### config.mk
export PLATFORM = ihp-sg13g2
export DESIGN_NAME = restoring_div_4_flat
export DESIGN_NICKNAME = d
export VERILOG_FILES = /design/src/rtl/div_pkg.sv /design/src/rtl/restoring_div_4_if.sv /design/src/rtl/subtr_4.sv /design/src/rtl/restoring_div_4.sv /design/src/flat_wrapper.sv
export SDC_FILE = /design/constraint.sdc
export NUM_CORES = 1
export LEC_CHECK = 0
export ABC_AREA = 0
export BUFFER_PORTS_ARGS = -buffer_cell sg13g2_buf_4
export CAP_MARGIN = 20
export CORE_UTILIZATION = 50
export DETAILED_ROUTE_END_ITERATION = 7
export GPL_TIMING_DRIVEN = 0
export MAX_ROUTING_LAYER = Metal4
export PLACE_DENSITY = 0.82
export SYNTH_ARGS = -nofsm -noshare
export SYNTH_HDL_FRONTEND = slang
export SYNTH_HIERARCHICAL = 1
export SYNTH_SLANG_ARGS = --single-unit
### constraint.sdc
create_clock -name clk -period 1.38 [get_ports clk]
set_input_delay 0.207 -clock clk [delete_from_list [all_inputs] [get_ports clk]]
set_output_delay 0.207 -clock clk [all_outputs]
set_load 0.01 [all_outputs]
### src/rtl/div_pkg.sv
// Shared types and sizing for the 4-bit restoring divider.
package div_pkg;
  typedef enum logic [1:0] {IDLE, RUN, DONE} div_state_t;
  localparam int DIV_W = 4;
  localparam int CNT_W = $clog2(DIV_W);
endpackage

### src/rtl/restoring_div_4_if.sv
// Request/result bundle between a controller (master) and the divider (slave).
interface restoring_div_4_if;
  import div_pkg::*;
  // start is a single-cycle request; it is taken only when busy=0 (IDLE or DONE),
  // and operands are captured on that same edge. done pulses for one cycle with
  // results valid; quotient/remainder/div_by_zero hold until the next taken start.
  logic             start;
  logic [DIV_W-1:0] dividend;
  logic [DIV_W-1:0] divisor;
  logic             busy;
  logic             done;
  logic [DIV_W-1:0] quotient;
  logic [DIV_W-1:0] remainder;
  logic             div_by_zero;

  modport master (
    output start, dividend, divisor,
    input  busy, done, quotient, remainder, div_by_zero
  );

  modport slave (
    input  start, dividend, divisor,
    output busy, done, quotient, remainder, div_by_zero
  );
endinterface

### src/rtl/subtr_4.sv
// 4-bit subtractor: d = a - b, bo = borrow-out (a < b).
module subtr_4 (
  input  logic [3:0] a,
  input  logic [3:0] b,
  output logic [3:0] d,
  output logic       bo
);
  assign {bo, d} = {1'b0, a} - {1'b0, b};
endmodule

### src/rtl/restoring_div_4.sv
// Sequential unsigned restoring divider, one quotient bit per clock through a shared subtractor.
module restoring_div_4
  import div_pkg::*;
#(
  parameter int WIDTH = 4
) (
  input  logic       clk,
  input  logic       rst,
  restoring_div_4_if.slave dv,
  output div_state_t state_o
);

  if (WIDTH != DIV_W) begin : g_width_check
    $error("restoring_div_4: WIDTH must be 4");
  end

  div_state_t       state_q;
  logic [CNT_W-1:0] cnt_q;
  logic [DIV_W-1:0] p_q, p_d;
  logic [DIV_W-1:0] q_q, q_d;
  logic [DIV_W-1:0] divisor_q;
  logic [DIV_W-1:0] quotient_q, remainder_q;
  logic             busy_q, done_q, dz_q;

  logic [DIV_W-1:0] s_w, d_w;
  logic             bo_w, acc_w;

  // Shift in the next dividend bit; a carried-out MSB guarantees the subtract succeeds.
  assign s_w = {p_q[DIV_W-2:0], q_q[DIV_W-1]};

  subtr_4 u_sub (
    .a  (s_w),
    .b  (divisor_q),
    .d  (d_w),
    .bo (bo_w)
  );

  always_comb begin
    acc_w = p_q[DIV_W-1] | ~bo_w;
    p_d   = acc_w ? d_w : s_w;
    q_d   = {q_q[DIV_W-2:0], acc_w};
  end

  always_ff @(posedge clk or posedge rst) begin
    if (rst) begin
      state_q     <= IDLE;
      cnt_q       <= '0;
      p_q         <= '0;
      q_q         <= '0;
      divisor_q   <= '0;
      quotient_q  <= '0;
      remainder_q <= '0;
      busy_q      <= 1'b0;
      done_q      <= 1'b0;
      dz_q        <= 1'b0;
    end else begin
      done_q <= 1'b0;
      case (state_q)
        IDLE, DONE: begin
          if (dv.start) begin
            if (dv.divisor != '0) begin
              state_q   <= RUN;
              q_q       <= dv.dividend;
              p_q       <= '0;
              cnt_q     <= CNT_W'(DIV_W - 1);
              divisor_q <= dv.divisor;
              busy_q    <= 1'b1;
              dz_q      <= 1'b0;
            end else begin
              state_q     <= DONE;
              quotient_q  <= '1;
              remainder_q <= dv.dividend;
              dz_q        <= 1'b1;
              done_q      <= 1'b1;
            end
          end else begin
            state_q <= IDLE;
          end
        end
        RUN: begin
          p_q <= p_d;
          q_q <= q_d;
          if (cnt_q == '0) begin
            state_q     <= DONE;
            busy_q      <= 1'b0;
            done_q      <= 1'b1;
            quotient_q  <= q_d;
            remainder_q <= p_d;
          end else begin
            cnt_q <= cnt_q - 1'b1;
          end
        end
        default: begin
          state_q <= IDLE;
          busy_q  <= 1'b0;
        end
      endcase
    end
  end

  assign dv.busy        = busy_q;
  assign dv.done        = done_q;
  assign dv.quotient    = quotient_q;
  assign dv.remainder   = remainder_q;
  assign dv.div_by_zero = dz_q;
  assign state_o        = state_q;

endmodule
### src/flat_wrapper.sv
// flat-port wrapper written by rule: the top's interface ports become plain ports
module restoring_div_4_flat import div_pkg::*;
#(
  parameter int WIDTH = 4
)
  (clk, rst, state_o, dv_start, dv_dividend, dv_divisor, dv_busy, dv_done, dv_quotient, dv_remainder, dv_div_by_zero);
  restoring_div_4_if dv_i ();
  input  logic clk;
  input  logic rst;
  output div_state_t state_o;
  input wire logic [$bits(dv_i.start)-1:0] dv_start;
  input wire logic [$bits(dv_i.dividend)-1:0] dv_dividend;
  input wire logic [$bits(dv_i.divisor)-1:0] dv_divisor;
  output wire logic [$bits(dv_i.busy)-1:0] dv_busy;
  output wire logic [$bits(dv_i.done)-1:0] dv_done;
  output wire logic [$bits(dv_i.quotient)-1:0] dv_quotient;
  output wire logic [$bits(dv_i.remainder)-1:0] dv_remainder;
  output wire logic [$bits(dv_i.div_by_zero)-1:0] dv_div_by_zero;
  assign dv_i.start = dv_start;
  assign dv_i.dividend = dv_dividend;
  assign dv_i.divisor = dv_divisor;
  assign dv_busy = dv_i.busy;
  assign dv_done = dv_i.done;
  assign dv_quotient = dv_i.quotient;
  assign dv_remainder = dv_i.remainder;
  assign dv_div_by_zero = dv_i.div_by_zero;
  restoring_div_4 #(.WIDTH(WIDTH)) u_core (.clk(clk), .rst(rst), .dv(dv_i), .state_o(state_o));
endmodule
**Word-level counts from Yosys, hierarchy flattened**

Index checks and enable logic that the tools add are counted.

- Flip-flop bits (word level): 27
- Input port bits: 11
- Output and inout bits: 13

- Add/subtract/negate cells: 2
- Eq/ne operators: 7
- Muxes and demuxes: 31
- Bitwise logic cells: 2
- Reductions and logical operators: 11

Operator list:

| kind | count |
|---|---|
| 4-bit two-way mux | 11 |
| 4-bit one-hot mux with 2 select lines | 4 |
| 2-bit two-way mux | 6 |
| 3-bit AND reduction | 3 |
| 2-bit one-hot mux with 2 select lines | 2 |
| 4-bit AND reduction | 2 |
| 1-bit two-way mux | 6 |
| 2-bit inequality test, second input constant | 3 |
| 4-bit by 4-bit subtractor with 5-bit output | 1 |
| 2-bit zero test | 2 |
| 2-bit by 1-bit inequality test with 1-bit output, second input constant | 2 |
| 1-bit one-hot mux with 2 select lines | 2 |
| 4-bit nonzero test | 1 |
| 2-bit by 1-bit == test with 1-bit output, second input constant | 1 |
| 2-bit == test, second input constant | 1 |
| 2-bit AND reduction | 1 |
| 2-bit nonzero test | 1 |
| 2-bit OR reduction | 1 |
| 2-bit by 1-bit subtractor with 2-bit output, second input constant | 1 |
| 1-bit NOT | 1 |
| 1-bit OR | 1 |

**Longest topological paths before layout**

Gate-level depths: netlist of the first run.

- Depth after elaboration: 6
- Depth in mapped cells: 8
- Mapped depth without buffers: 8

**Modules after synthesis**

Netlist of the first run, hierarchy kept.

Modules (own cells, without submodules):

| module | times used | cells each | area an instance (µm²) | sequential area each (µm²) |
|---|---|---|---|---|
| restoring_div_4 | 1 | 104 | 2222.5 | 1322.7 |
| subtr_4 | 1 | 23 | 237.6 | 0.0 |

**Least setup slack after synthesis of the first run**

OpenSTA, ideal clock, no wires.

- Path type: register to register
- From: register u_core.divisor_q[0]
- To: register u_core.remainder_q[0], in the netlist u_core/dv.remainder[0]
- Data arrival time: 1.222 ns
- Setup slack: 0.037 ns
- Cell stages (with the launch flop): 9
- Path buffers: 0
- Clock period less this slack: 1.343 ns
- Cells stage by stage: dfrbpq_1 > nor2b_2 > o21ai_1 > a22oi_1 > a21o_1 > nor2b_1 > mux2_1 > mux2_1 > mux2_1

- Longest elaborated chain between the ends: 6

Ends and longest elaborated chain:

| element | RTL line | source |
|---|---|---|
| start: declaration | restoring_div_4.sv:21 | `logic [DIV_W-1:0] divisor_q;` |
| start signal: assignment | restoring_div_4.sv:66 | `divisor_q <= dv.divisor;` |
| 4-bit by 4-bit subtractor with 5-bit output | subtr_4.sv:8 | `assign {bo, d} = {1'b0, a} - {1'b0, b};` |
| via u_core.bo_w | restoring_div_4.sv:26 | `logic bo_w, acc_w;` |
| 1-bit NOT | restoring_div_4.sv:39 | `acc_w = p_q[DIV_W-1] \| ~bo_w;` |
| 1-bit OR | restoring_div_4.sv:39 |  |
| 4-bit two-way mux | restoring_div_4.sv:40 | `p_d = acc_w ? d_w : s_w;` |
| 4-bit two-way mux | restoring_div_4.sv:83 | `if (cnt_q == '0) begin` |
| 4-bit one-hot mux with 2 select lines | restoring_div_4.sv:58 | `case (state_q)` |
| end signal: assignment | restoring_div_4.sv:72 | `remainder_q <= dv.dividend;` |
| end signal: assignment | restoring_div_4.sv:88 | `remainder_q <= p_d;` |
| end: declaration | restoring_div_4.sv:22 | `logic [DIV_W-1:0] quotient_q, remainder_q;` |

The timed path passes the listed nets, and every way through them passes these cells. The select of a mux whose other input is x is not followed.
A chain may end at the register's enable or synchronous reset.

**Worst setup path after layout of the first run**

Same ends and word-level chain as after synthesis.

==> impl_metrics.prom, run 1 <==
# TYPE chip_impl_metric gauge
chip_impl_metric{name="reg2reg_setup_slack",unit="ns"} -0.03
chip_impl_metric{name="grt_use_metal3",unit=""} 0.0908
chip_impl_metric{name="critical_path_buf_inv_count",unit=""} 0
chip_impl_metric{name="routedWlPerCell",unit="um"} 24.3
chip_impl_metric{name="post_drt_via_cell_ratio",unit=""} 5.60
chip_impl_metric{name="syn_nets",unit=""} 138
chip_impl_metric{name="worst_slew_pin_slew",unit="ns"} 0.245
chip_impl_metric{name="synthDistinctLibCells",unit=""} 22
chip_impl_metric{name="grt_util_metal4",unit=""} 0
chip_impl_metric{name="cts-htree-levels",unit=""} 2
chip_impl_metric{name="first_global_vias",unit=""} 1125
chip_impl_metric{name="setup_slack",unit="ns"} -0.0282
chip_impl_metric{name="final_nets",unit=""} 201
chip_impl_metric{name="synthesized_area_per_cell",unit="um^2"} 19.4
chip_impl_metric{name="final_cell_area",unit="mm^2"} 0.00315
chip_impl_metric{name="fin_cells",unit=""} 189
chip_impl_info{name="critical-path-top-cell-by-count",value="sg13g2_mux2_1"} 1
chip_impl_metric{name="chipWidth",unit="um"} 105
chip_impl_metric{name="clock_sink_count",unit=""} 27
chip_impl_metric{name="route.vias.total",unit=""} 1058
chip_impl_info{name="grt.busiest_layer",value="Metal2"} 1
chip_impl_metric{name="groute.layer.metal2.usage",unit=""} 0.168
chip_impl_metric{name="holdPathStages",unit=""} 2
chip_impl_info{name="critical_path.slowest_cell",value="sg13g2_dfrbpq_2"} 1
chip_impl_metric{name="cts-buffers-inserted",unit=""} 5
chip_impl_metric{name="core_region_area",unit="mm^2"} 0.00474
chip_impl_info{name="critPathCaptureType",value="flop"} 1
chip_impl_metric{name="cts-root-to-sink-buffers",unit=""} 2
chip_impl_metric{name="final.fill_count",unit=""} 232
chip_impl_metric{name="detailedRoute.firstPassIterationCount",unit=""} 4
chip_impl_metric{name="final_routed_drc_violation_total",unit=""} 0
chip_impl_info{name="unrepaired_setup_endpoints_after_global_routing",value="true"} 1
chip_impl_metric{name="floorplan.die_area",unit="mm^2"} 0.0111
chip_impl_info{name="hold_path.class",value="in -> reg"} 1
chip_impl_info{name="ctsRootBufferMaster",value="sg13g2_buf_4"} 1
chip_impl_metric{name="grt_start_max_net_pins",unit=""} 9
chip_impl_metric{name="port_buffers",unit=""} 23
chip_impl_metric{name="first_pass_grt_wire_length",unit="um"} 7500
chip_impl_info{name="synth.area.top_cells",value="sg13g2_dfrbpq_1, sg13g2_mux2_1, sg13g2_o21ai_1, sg13g2_xnor2_1, sg13g2_inv_1"} 1
chip_impl_metric{name="fin_crit_period",unit="ns"} 1.41
chip_impl_metric{name="antenna_left",unit=""} 0
chip_impl_metric{name="ys_ff_latch",unit=""} 27
chip_impl_metric{name="fmaxAchievable",unit="GHz"} 0.710
chip_impl_info{name="critical_path.reg2reg.startpoint",value="u_core/divisor_q[0]"} 1
chip_impl_metric{name="power_density_over_cell_area",unit="mW/mm^2"} 1190
chip_impl_metric{name="netlist.area_leader.share",unit=""} 0.538
chip_impl_info{name="crit_path_start_kind",value="flop"} 1
chip_impl_info{name="final_common_cell",value="sg13g2_buf_1"} 1
chip_impl_metric{name="postPlaceCellArea",unit="mm^2"} 0.00286
chip_impl_metric{name="irDropWorstVdd",unit="V"} 0.00637
chip_impl_metric{name="hpwlAfterDp",unit="um"} 3450
chip_impl_info{name="timing.setup.critical_path_class",value="reg -> reg"} 1
chip_impl_info{name="worstHoldEndpoint",value="u_core/divisor_q[2]"} 1
chip_impl_metric{name="timing.critical_path.required",unit="ns"} 1.46
chip_impl_metric{name="die_h",unit="um"} 105
chip_impl_info{name="synth_area_leader_cell",value="sg13g2_dfrbpq_1"} 1
chip_impl_info{name="clock_tree_from_tritoncts",value="done"} 1
chip_impl_info{name="failed_checks",value="setup timing"} 1
chip_impl_metric{name="initial_antenna_violation_count",unit=""} 0
chip_impl_metric{name="post_route_worst_hold_slack",unit="ns"} 0.202
chip_impl_metric{name="antenna_cell_count",unit=""} 0
chip_impl_metric{name="ys.warnings.count",unit=""} 5
chip_impl_metric{name="clock_latency",unit="ns"} 0.19
chip_impl_metric{name="critPathMaxStageDelay",unit="ns"} 0.19
chip_impl_metric{name="finalCoreUtilization",unit=""} 0.665
chip_impl_metric{name="reg2reg_depth",unit=""} 8
chip_impl_info{name="worst_path_dominant_cell_family",value="multiplexers"} 1
chip_impl_info{name="crit_chain",value="nor2b_2 -> a21oi_2 -> a22oi_1 -> a21o_1 -> nor2b_2 -> mux2_1 -> mux2_1 -> mux2_1"} 1
chip_impl_metric{name="drive_above_1_share",unit=""} 0.243
chip_impl_metric{name="setup_viol",unit=""} 3
chip_impl_metric{name="drv_fanout",unit=""} 0
chip_impl_metric{name="crit_path_arrival_time",unit="ns"} 1.49
chip_impl_metric{name="placed_cells_incl_taps",unit=""} 159
chip_impl_metric{name="totalWireLength",unit="um"} 4590
chip_impl_metric{name="final.setup.tns",unit="ns"} -0.0700
chip_impl_metric{name="post_syn_area",unit="mm^2"} 0.00246
chip_impl_metric{name="total_leakage_power",unit="nW"} 121
chip_impl_metric{name="gp_routability_congestion",unit=""} 0.612
chip_impl_info{name="most-common-layout-cells",value="sg13g2_buf_1, sg13g2_buf_4, sg13g2_mux2_1, sg13g2_dfrbpq_1, sg13g2_inv_1"} 1
chip_impl_metric{name="syn_inst",unit=""} 127
chip_impl_metric{name="first_iter_violations",unit=""} 76
chip_impl_metric{name="post-route-period-util",unit=""} 1.02
chip_impl_metric{name="globalRoute.totalOverflow",unit=""} 0
chip_impl_metric{name="slew_limit_headroom",unit=""} 0.902
chip_impl_metric{name="hold_violations",unit=""} 0
chip_impl_metric{name="io_pins",unit=""} 24
chip_impl_metric{name="clock_tree_skew_after_final_layout",unit="ns"} 0.00233
chip_impl_info{name="worstReg2RegEnd",value="u_core/dv.remainder[0]"} 1
chip_impl_metric{name="synth_seq_area_share",unit=""} 0.538
chip_impl_metric{name="grt.total_usage",unit=""} 0.0867
chip_impl_metric{name="areaGrowthSynthToFinish",unit="%"} 28.0
chip_impl_metric{name="maxSlewViolCount",unit=""} 0
chip_impl_metric{name="placementRows",unit=""} 18
chip_impl_metric{name="timing.critical_path.fanout_max",unit=""} 5
chip_impl_metric{name="clkSlewWorstSetupHoldPaths",unit="ns"} 0.05
chip_impl_info{name="hold_path_startpoint",value="dv_divisor[2]"} 1
chip_impl_info{name="run_status",value="finished with violations"} 1
chip_impl_metric{name="floorplan.initialDensity",unit=""} 0.520
chip_impl_info{name="worst_setup_path_startpoint",value="u_core/divisor_q[0]"} 1
chip_impl_metric{name="nWellTaps",unit=""} 0
chip_impl_metric{name="max_cap_viol_count",unit=""} 0
==> timing repair <==
item / 4_1_cts / 5_1_grt
endpoints found under the setup margin: 6 / 8
hold buffers: 0 / 0
resized for setup: 5 / 8
setup buffers: 13 / 14
gates cloned: 0 / 0
pin swaps: 3 / 4
==> report_power, final <==
part	switching, mW	internal (mW)
combinational	0.725	0.999
clock	0.159	0.136
sequential	0.176	1.56
total	1.06	2.69
==> how the worst max path moves through the flow <==
| stage | to | slack [ns] | depth (start not counted) |
|---|---|---|---|
| 2_1_floorplan | u_core/dv.remainder[0] | 0.04 | 8 |
| 3_3_place_gp | u_core/dv.remainder[3] | -0.10 | 8 |
| 3_5_place_dp | u_core/dv.remainder[3] | -0.17 | 8 |
| 4_1_cts | u_core/dv.remainder[3] | -0.009 | 8 |
| 5_1_grt | u_core/dv.remainder[3] | -0.12 | 8 |
| 6_report | u_core/dv.remainder[0] | -0.03 | 8 |
==> final cells by class <==
class,count,area (um^2),area share
Clock inverter,1,5.44,0.00173
Multi-Input combinational cell,83,1050,0.333
Clock buffer,5,72.6,0.0230
Buffer,4,43.5,0.0138
Inverter,13,72.6,0.0230
Sequential cell,27,1330,0.422
Timing Repair Buffer,56,577,0.183
==> per-stage QoR <==
stage               total power, mW  setup slack, ns
global placement               3.07           -0.100
CTS                            3.61         -0.00935
floorplan                      2.72           0.0366
detailed placement             3.18           -0.173
finish                         3.75          -0.0282
global route                   4.00           -0.120
==> synth_stat cells (all sizes together) <==
master,instances
or2,1
nand2b,5
mux2,24
nor2,3
dfrbpq,27
a21o,3
buf,4
xor2,1
nand2,10
or4,1
a21oi,4
a221oi,1
o21ai,11
xnor2,5
and2,1
inv,13
a22oi,5
nor2b,8
==> flip-flops by register name, summed over array words and instances (netlist names) <==
register / count
u_core/cnt_q: 2
u_core/divisor_q: 4
u_core/dv.busy: 1
u_core/dv.div_by_zero: 1
u_core/dv.done: 1
u_core/dv.quotient: 4
u_core/dv.remainder: 4
u_core/p_q: 4
u_core/q_q: 4
u_core/state_o: 2
==> worst reg2reg max path, delay by kind of cell (launching register included) <==
family / cells / stage delay (ns)
DFF: 1 / 0.19
and+or+nand+nor: 2 / 0.30
muxes: 3 / 0.42
AOI/OAI and AO/OA: 3 / 0.38
==> cells by family after synthesis <==
family,share of synthesized area
XOR/XNOR,0.0354
AND/OR/NAND/NOR,0.103
AO/OA/AOI/OAI,0.101
flip-flops,0.538
buffers and inverters,0.0465
multiplexers,0.177
==> metal layers <==
metal	up-vias	routed length, um
Metal1	576	-
Metal2	465	2630
Metal3	17	1890
Metal4	0	65
Metal5	-	0
Note: power is estimated with default switching activity, not from simulation.
==> inputs of run 2 (changes only) <==
- CELL_PAD_IN_SITES_DETAIL_PLACEMENT: default -> 1
- CELL_PAD_IN_SITES_GLOBAL_PLACEMENT: default -> 2
- CORE_UTILIZATION: 50 -> 35
- PLACE_DENSITY: 0.82 -> 0.83
==> impl_metrics.prom, run 2 (synthesis gave the netlist of run 1 again) <==
# TYPE chip_impl_metric gauge
chip_impl_info{name="run_status",value="finished with violations"} 1
chip_impl_info{name="failed_checks",value="setup timing"} 1
chip_impl_metric{name="gp_routability_congestion",unit=""} 0.596
chip_impl_metric{name="final_cell_area",unit="mm^2"} 0.00304
chip_impl_metric{name="nWellTaps",unit=""} 0
chip_impl_info{name="critPathCaptureType",value="flop"} 1
chip_impl_metric{name="pwr-share-seq",unit=""} 0.474
chip_impl_info{name="final_common_cell",value="sg13g2_buf_4"} 1
chip_impl_info{name="unrepaired_setup_endpoints_after_global_routing",value="true"} 1
chip_impl_metric{name="first_global_vias",unit=""} 1132
chip_impl_metric{name="cts-buffers-inserted",unit=""} 5
chip_impl_metric{name="power_density_over_cell_area",unit="mW/mm^2"} 1200
chip_impl_metric{name="hold_violations",unit=""} 0
chip_impl_metric{name="setup_viol",unit=""} 2
chip_impl_metric{name="fmaxAchievable",unit="GHz"} 0.703
chip_impl_metric{name="drv_fanout",unit=""} 0
chip_impl_metric{name="comb_power_share",unit=""} 0.442
chip_impl_metric{name="cellInternalPower",unit="mW"} 2.63
chip_impl_metric{name="grt_start_max_net_pins",unit=""} 9
chip_impl_metric{name="drive_above_1_share",unit=""} 0.220
chip_impl_metric{name="timing.critical_path.required",unit="ns"} 1.46
chip_impl_metric{name="postPlaceCellArea",unit="mm^2"} 0.00285
chip_impl_info{name="critical_path.slowest_cell",value="sg13g2_mux2_1"} 1
chip_impl_metric{name="setup_slack",unit="ns"} -0.0420
chip_impl_metric{name="clock_tree_skew_after_final_layout",unit="ns"} 0.00702
chip_impl_info{name="hold_path.class",value="in -> reg"} 1
chip_impl_metric{name="fin_crit_period",unit="ns"} 1.42
chip_impl_info{name="ctsRootBufferMaster",value="sg13g2_buf_4"} 1
chip_impl_metric{name="first_pass_grt_wire_length",unit="um"} 7600
chip_impl_metric{name="hpwlAfterDp",unit="um"} 3530
chip_impl_metric{name="max_cap_viol_count",unit=""} 0
chip_impl_metric{name="final_nets",unit=""} 189
chip_impl_info{name="crit_chain",value="nor2b_2 -> o21ai_1 -> a22oi_1 -> a21o_1 -> nor2b_2 -> mux2_1 -> mux2_1 -> mux2_1"} 1
chip_impl_metric{name="clock_latency",unit="ns"} 0.20
chip_impl_metric{name="first_iter_violations",unit=""} 50
chip_impl_info{name="most-common-layout-cells",value="sg13g2_buf_4, sg13g2_mux2_1, sg13g2_buf_1, sg13g2_dfrbpq_1, sg13g2_inv_1"} 1
chip_impl_metric{name="irDropWorstVdd",unit="V"} 0.00736
chip_impl_metric{name="critPathMaxStageDelay",unit="ns"} 0.20
chip_impl_metric{name="globalRoute.totalOverflow",unit=""} 0
chip_impl_metric{name="port_buffers",unit=""} 23
chip_impl_metric{name="io_pins",unit=""} 24
chip_impl_info{name="clock_tree_from_tritoncts",value="done"} 1
chip_impl_metric{name="timing.critical_path.fanout_max",unit=""} 5
chip_impl_metric{name="netSwitchingPower",unit="mW"} 1.03
chip_impl_metric{name="crit_path_arrival_time",unit="ns"} 1.50
chip_impl_metric{name="reg2reg_setup_slack",unit="ns"} -0.04
chip_impl_metric{name="slew_limit_headroom",unit=""} 0.906
chip_impl_metric{name="holdBufCountCts",unit=""} 0
chip_impl_metric{name="post_drt_via_cell_ratio",unit=""} 5.67
chip_impl_metric{name="worst_slew_pin_slew",unit="ns"} 0.236
chip_impl_info{name="crit_path_start_kind",value="flop"} 1
chip_impl_metric{name="die_h",unit="um"} 119
chip_impl_metric{name="areaGrowthSynthToFinish",unit="%"} 23.5
chip_impl_info{name="timing.setup.critical_path_class",value="reg -> reg"} 1
chip_impl_metric{name="clkSlewWorstSetupHoldPaths",unit="ns"} 0.05
chip_impl_metric{name="cts-root-to-sink-buffers",unit=""} 2
chip_impl_metric{name="floorplan.initialDensity",unit=""} 0.371
chip_impl_metric{name="post-route-period-util",unit=""} 1.03
chip_impl_metric{name="final_routed_drc_violation_total",unit=""} 0
chip_impl_metric{name="antenna_cell_count",unit=""} 0
chip_impl_metric{name="initial_antenna_violation_count",unit=""} 0
chip_impl_metric{name="power.total",unit="mW"} 3.66
chip_impl_metric{name="routedWlPerCell",unit="um"} 26.3
chip_impl_metric{name="dpl_worst_slack",unit="ns"} -0.191
chip_impl_metric{name="totalWireLength",unit="um"} 4660
chip_impl_metric{name="floorplan.die_area",unit="mm^2"} 0.0141
chip_impl_metric{name="total_leakage_power",unit="nW"} 227
chip_impl_info{name="critical-path-top-cell-by-count",value="sg13g2_mux2_1"} 1
chip_impl_metric{name="clock_sink_count",unit=""} 27
chip_impl_metric{name="core_region_area",unit="mm^2"} 0.00663
chip_impl_metric{name="placementRows",unit=""} 21
chip_impl_metric{name="maxSlewViolCount",unit=""} 0
chip_impl_metric{name="detailedRoute.firstPassIterationCount",unit=""} 4
chip_impl_metric{name="sw_share",unit=""} 0.282
chip_impl_metric{name="route.vias.total",unit=""} 1004
chip_impl_metric{name="chipWidth",unit="um"} 119
chip_impl_metric{name="cts-htree-levels",unit=""} 2
chip_impl_metric{name="grt.total_usage",unit=""} 0.0692
chip_impl_metric{name="antenna_left",unit=""} 0
chip_impl_metric{name="proportion_of_power_drawn_by_the_clock_network",unit=""} 0.083
==> run 2: path summary, 6_finish.rpt <==
path / end / cells after the start / startpoint
min: u_core/divisor_q[1] / 2 / dv_divisor[1]
max reg2reg: u_core/dv.remainder[3] / 8 / u_core/divisor_q[0]
min reg2reg: u_core/dv.div_by_zero / 2 / u_core/dv.div_by_zero
min in group asynchronous: u_core/state_o[0] / 3 / rst
max: u_core/dv.remainder[3] / 8 / u_core/divisor_q[0]
max in group asynchronous: u_core/dv.quotient[3] / 4 / rst
==> run 2: through the flow <==
step / instances / hold slack [ns] / TNS, ns / utilization
after floorplan: 127 / 0.273 / 0 / -
after global placement: 150 / 0.275 / -0.403 / 0.421
after detailed placement: 158 / 0.285 / -0.598 / 0.430
after CTS: 174 / 0.189 / -0.236 / 0.454
after global routing: 177 / 0.178 / -0.606 / 0.458
final: 177 / 0.195 / -0.0667 / 0.458
==> run 2: power by group through the flow <==
stage	Sequential [mW]	Clock [mW]	Combinational, mW
after global routing	1.78	0.344	1.79
after floorplan	1.72	0	0.998
after CTS	1.73	0.314	1.58
after detailed placement	1.75	0	1.44
after global placement	1.73	0	1.38
final	1.74	0.305	1.62
==> run 2: worst max-delay path: cells and delay by family (launching register included) <==
kind,cells,cell delay [ns]
mux,3,0.44
compound gates,3,0.37
simple gates,2,0.29
flops,1,0.19
==> run 2: cell type report <==
cell class / instances / area, um^2
buffer: 4 / 43.5
clock inverter: 1 / 5.44
clock buffer: 5 / 72.6
timing repair buffer: 44 / 486
inverter: 13 / 70.8
sequential: 27 / 1330
multi-input combinational: 83 / 1030
fill: 449 / 3590
==> run 2: timing repair <==
| item | in CTS | in global routing |
|---|---|---|
| pin swaps | 3 | 2 |
| setup buffers | 10 | 3 |
| endpoints found under the hold margin | 0 | 0 |
| resized for setup | 3 | 3 |
| endpoints found under the setup margin | 6 | 9 |
==> run 2: layer usage <==
metal,wire [um],global-route usage
Metal5,0,-
Metal4,15,0
Metal3,2040,0.0747
Metal2,2600,0.131
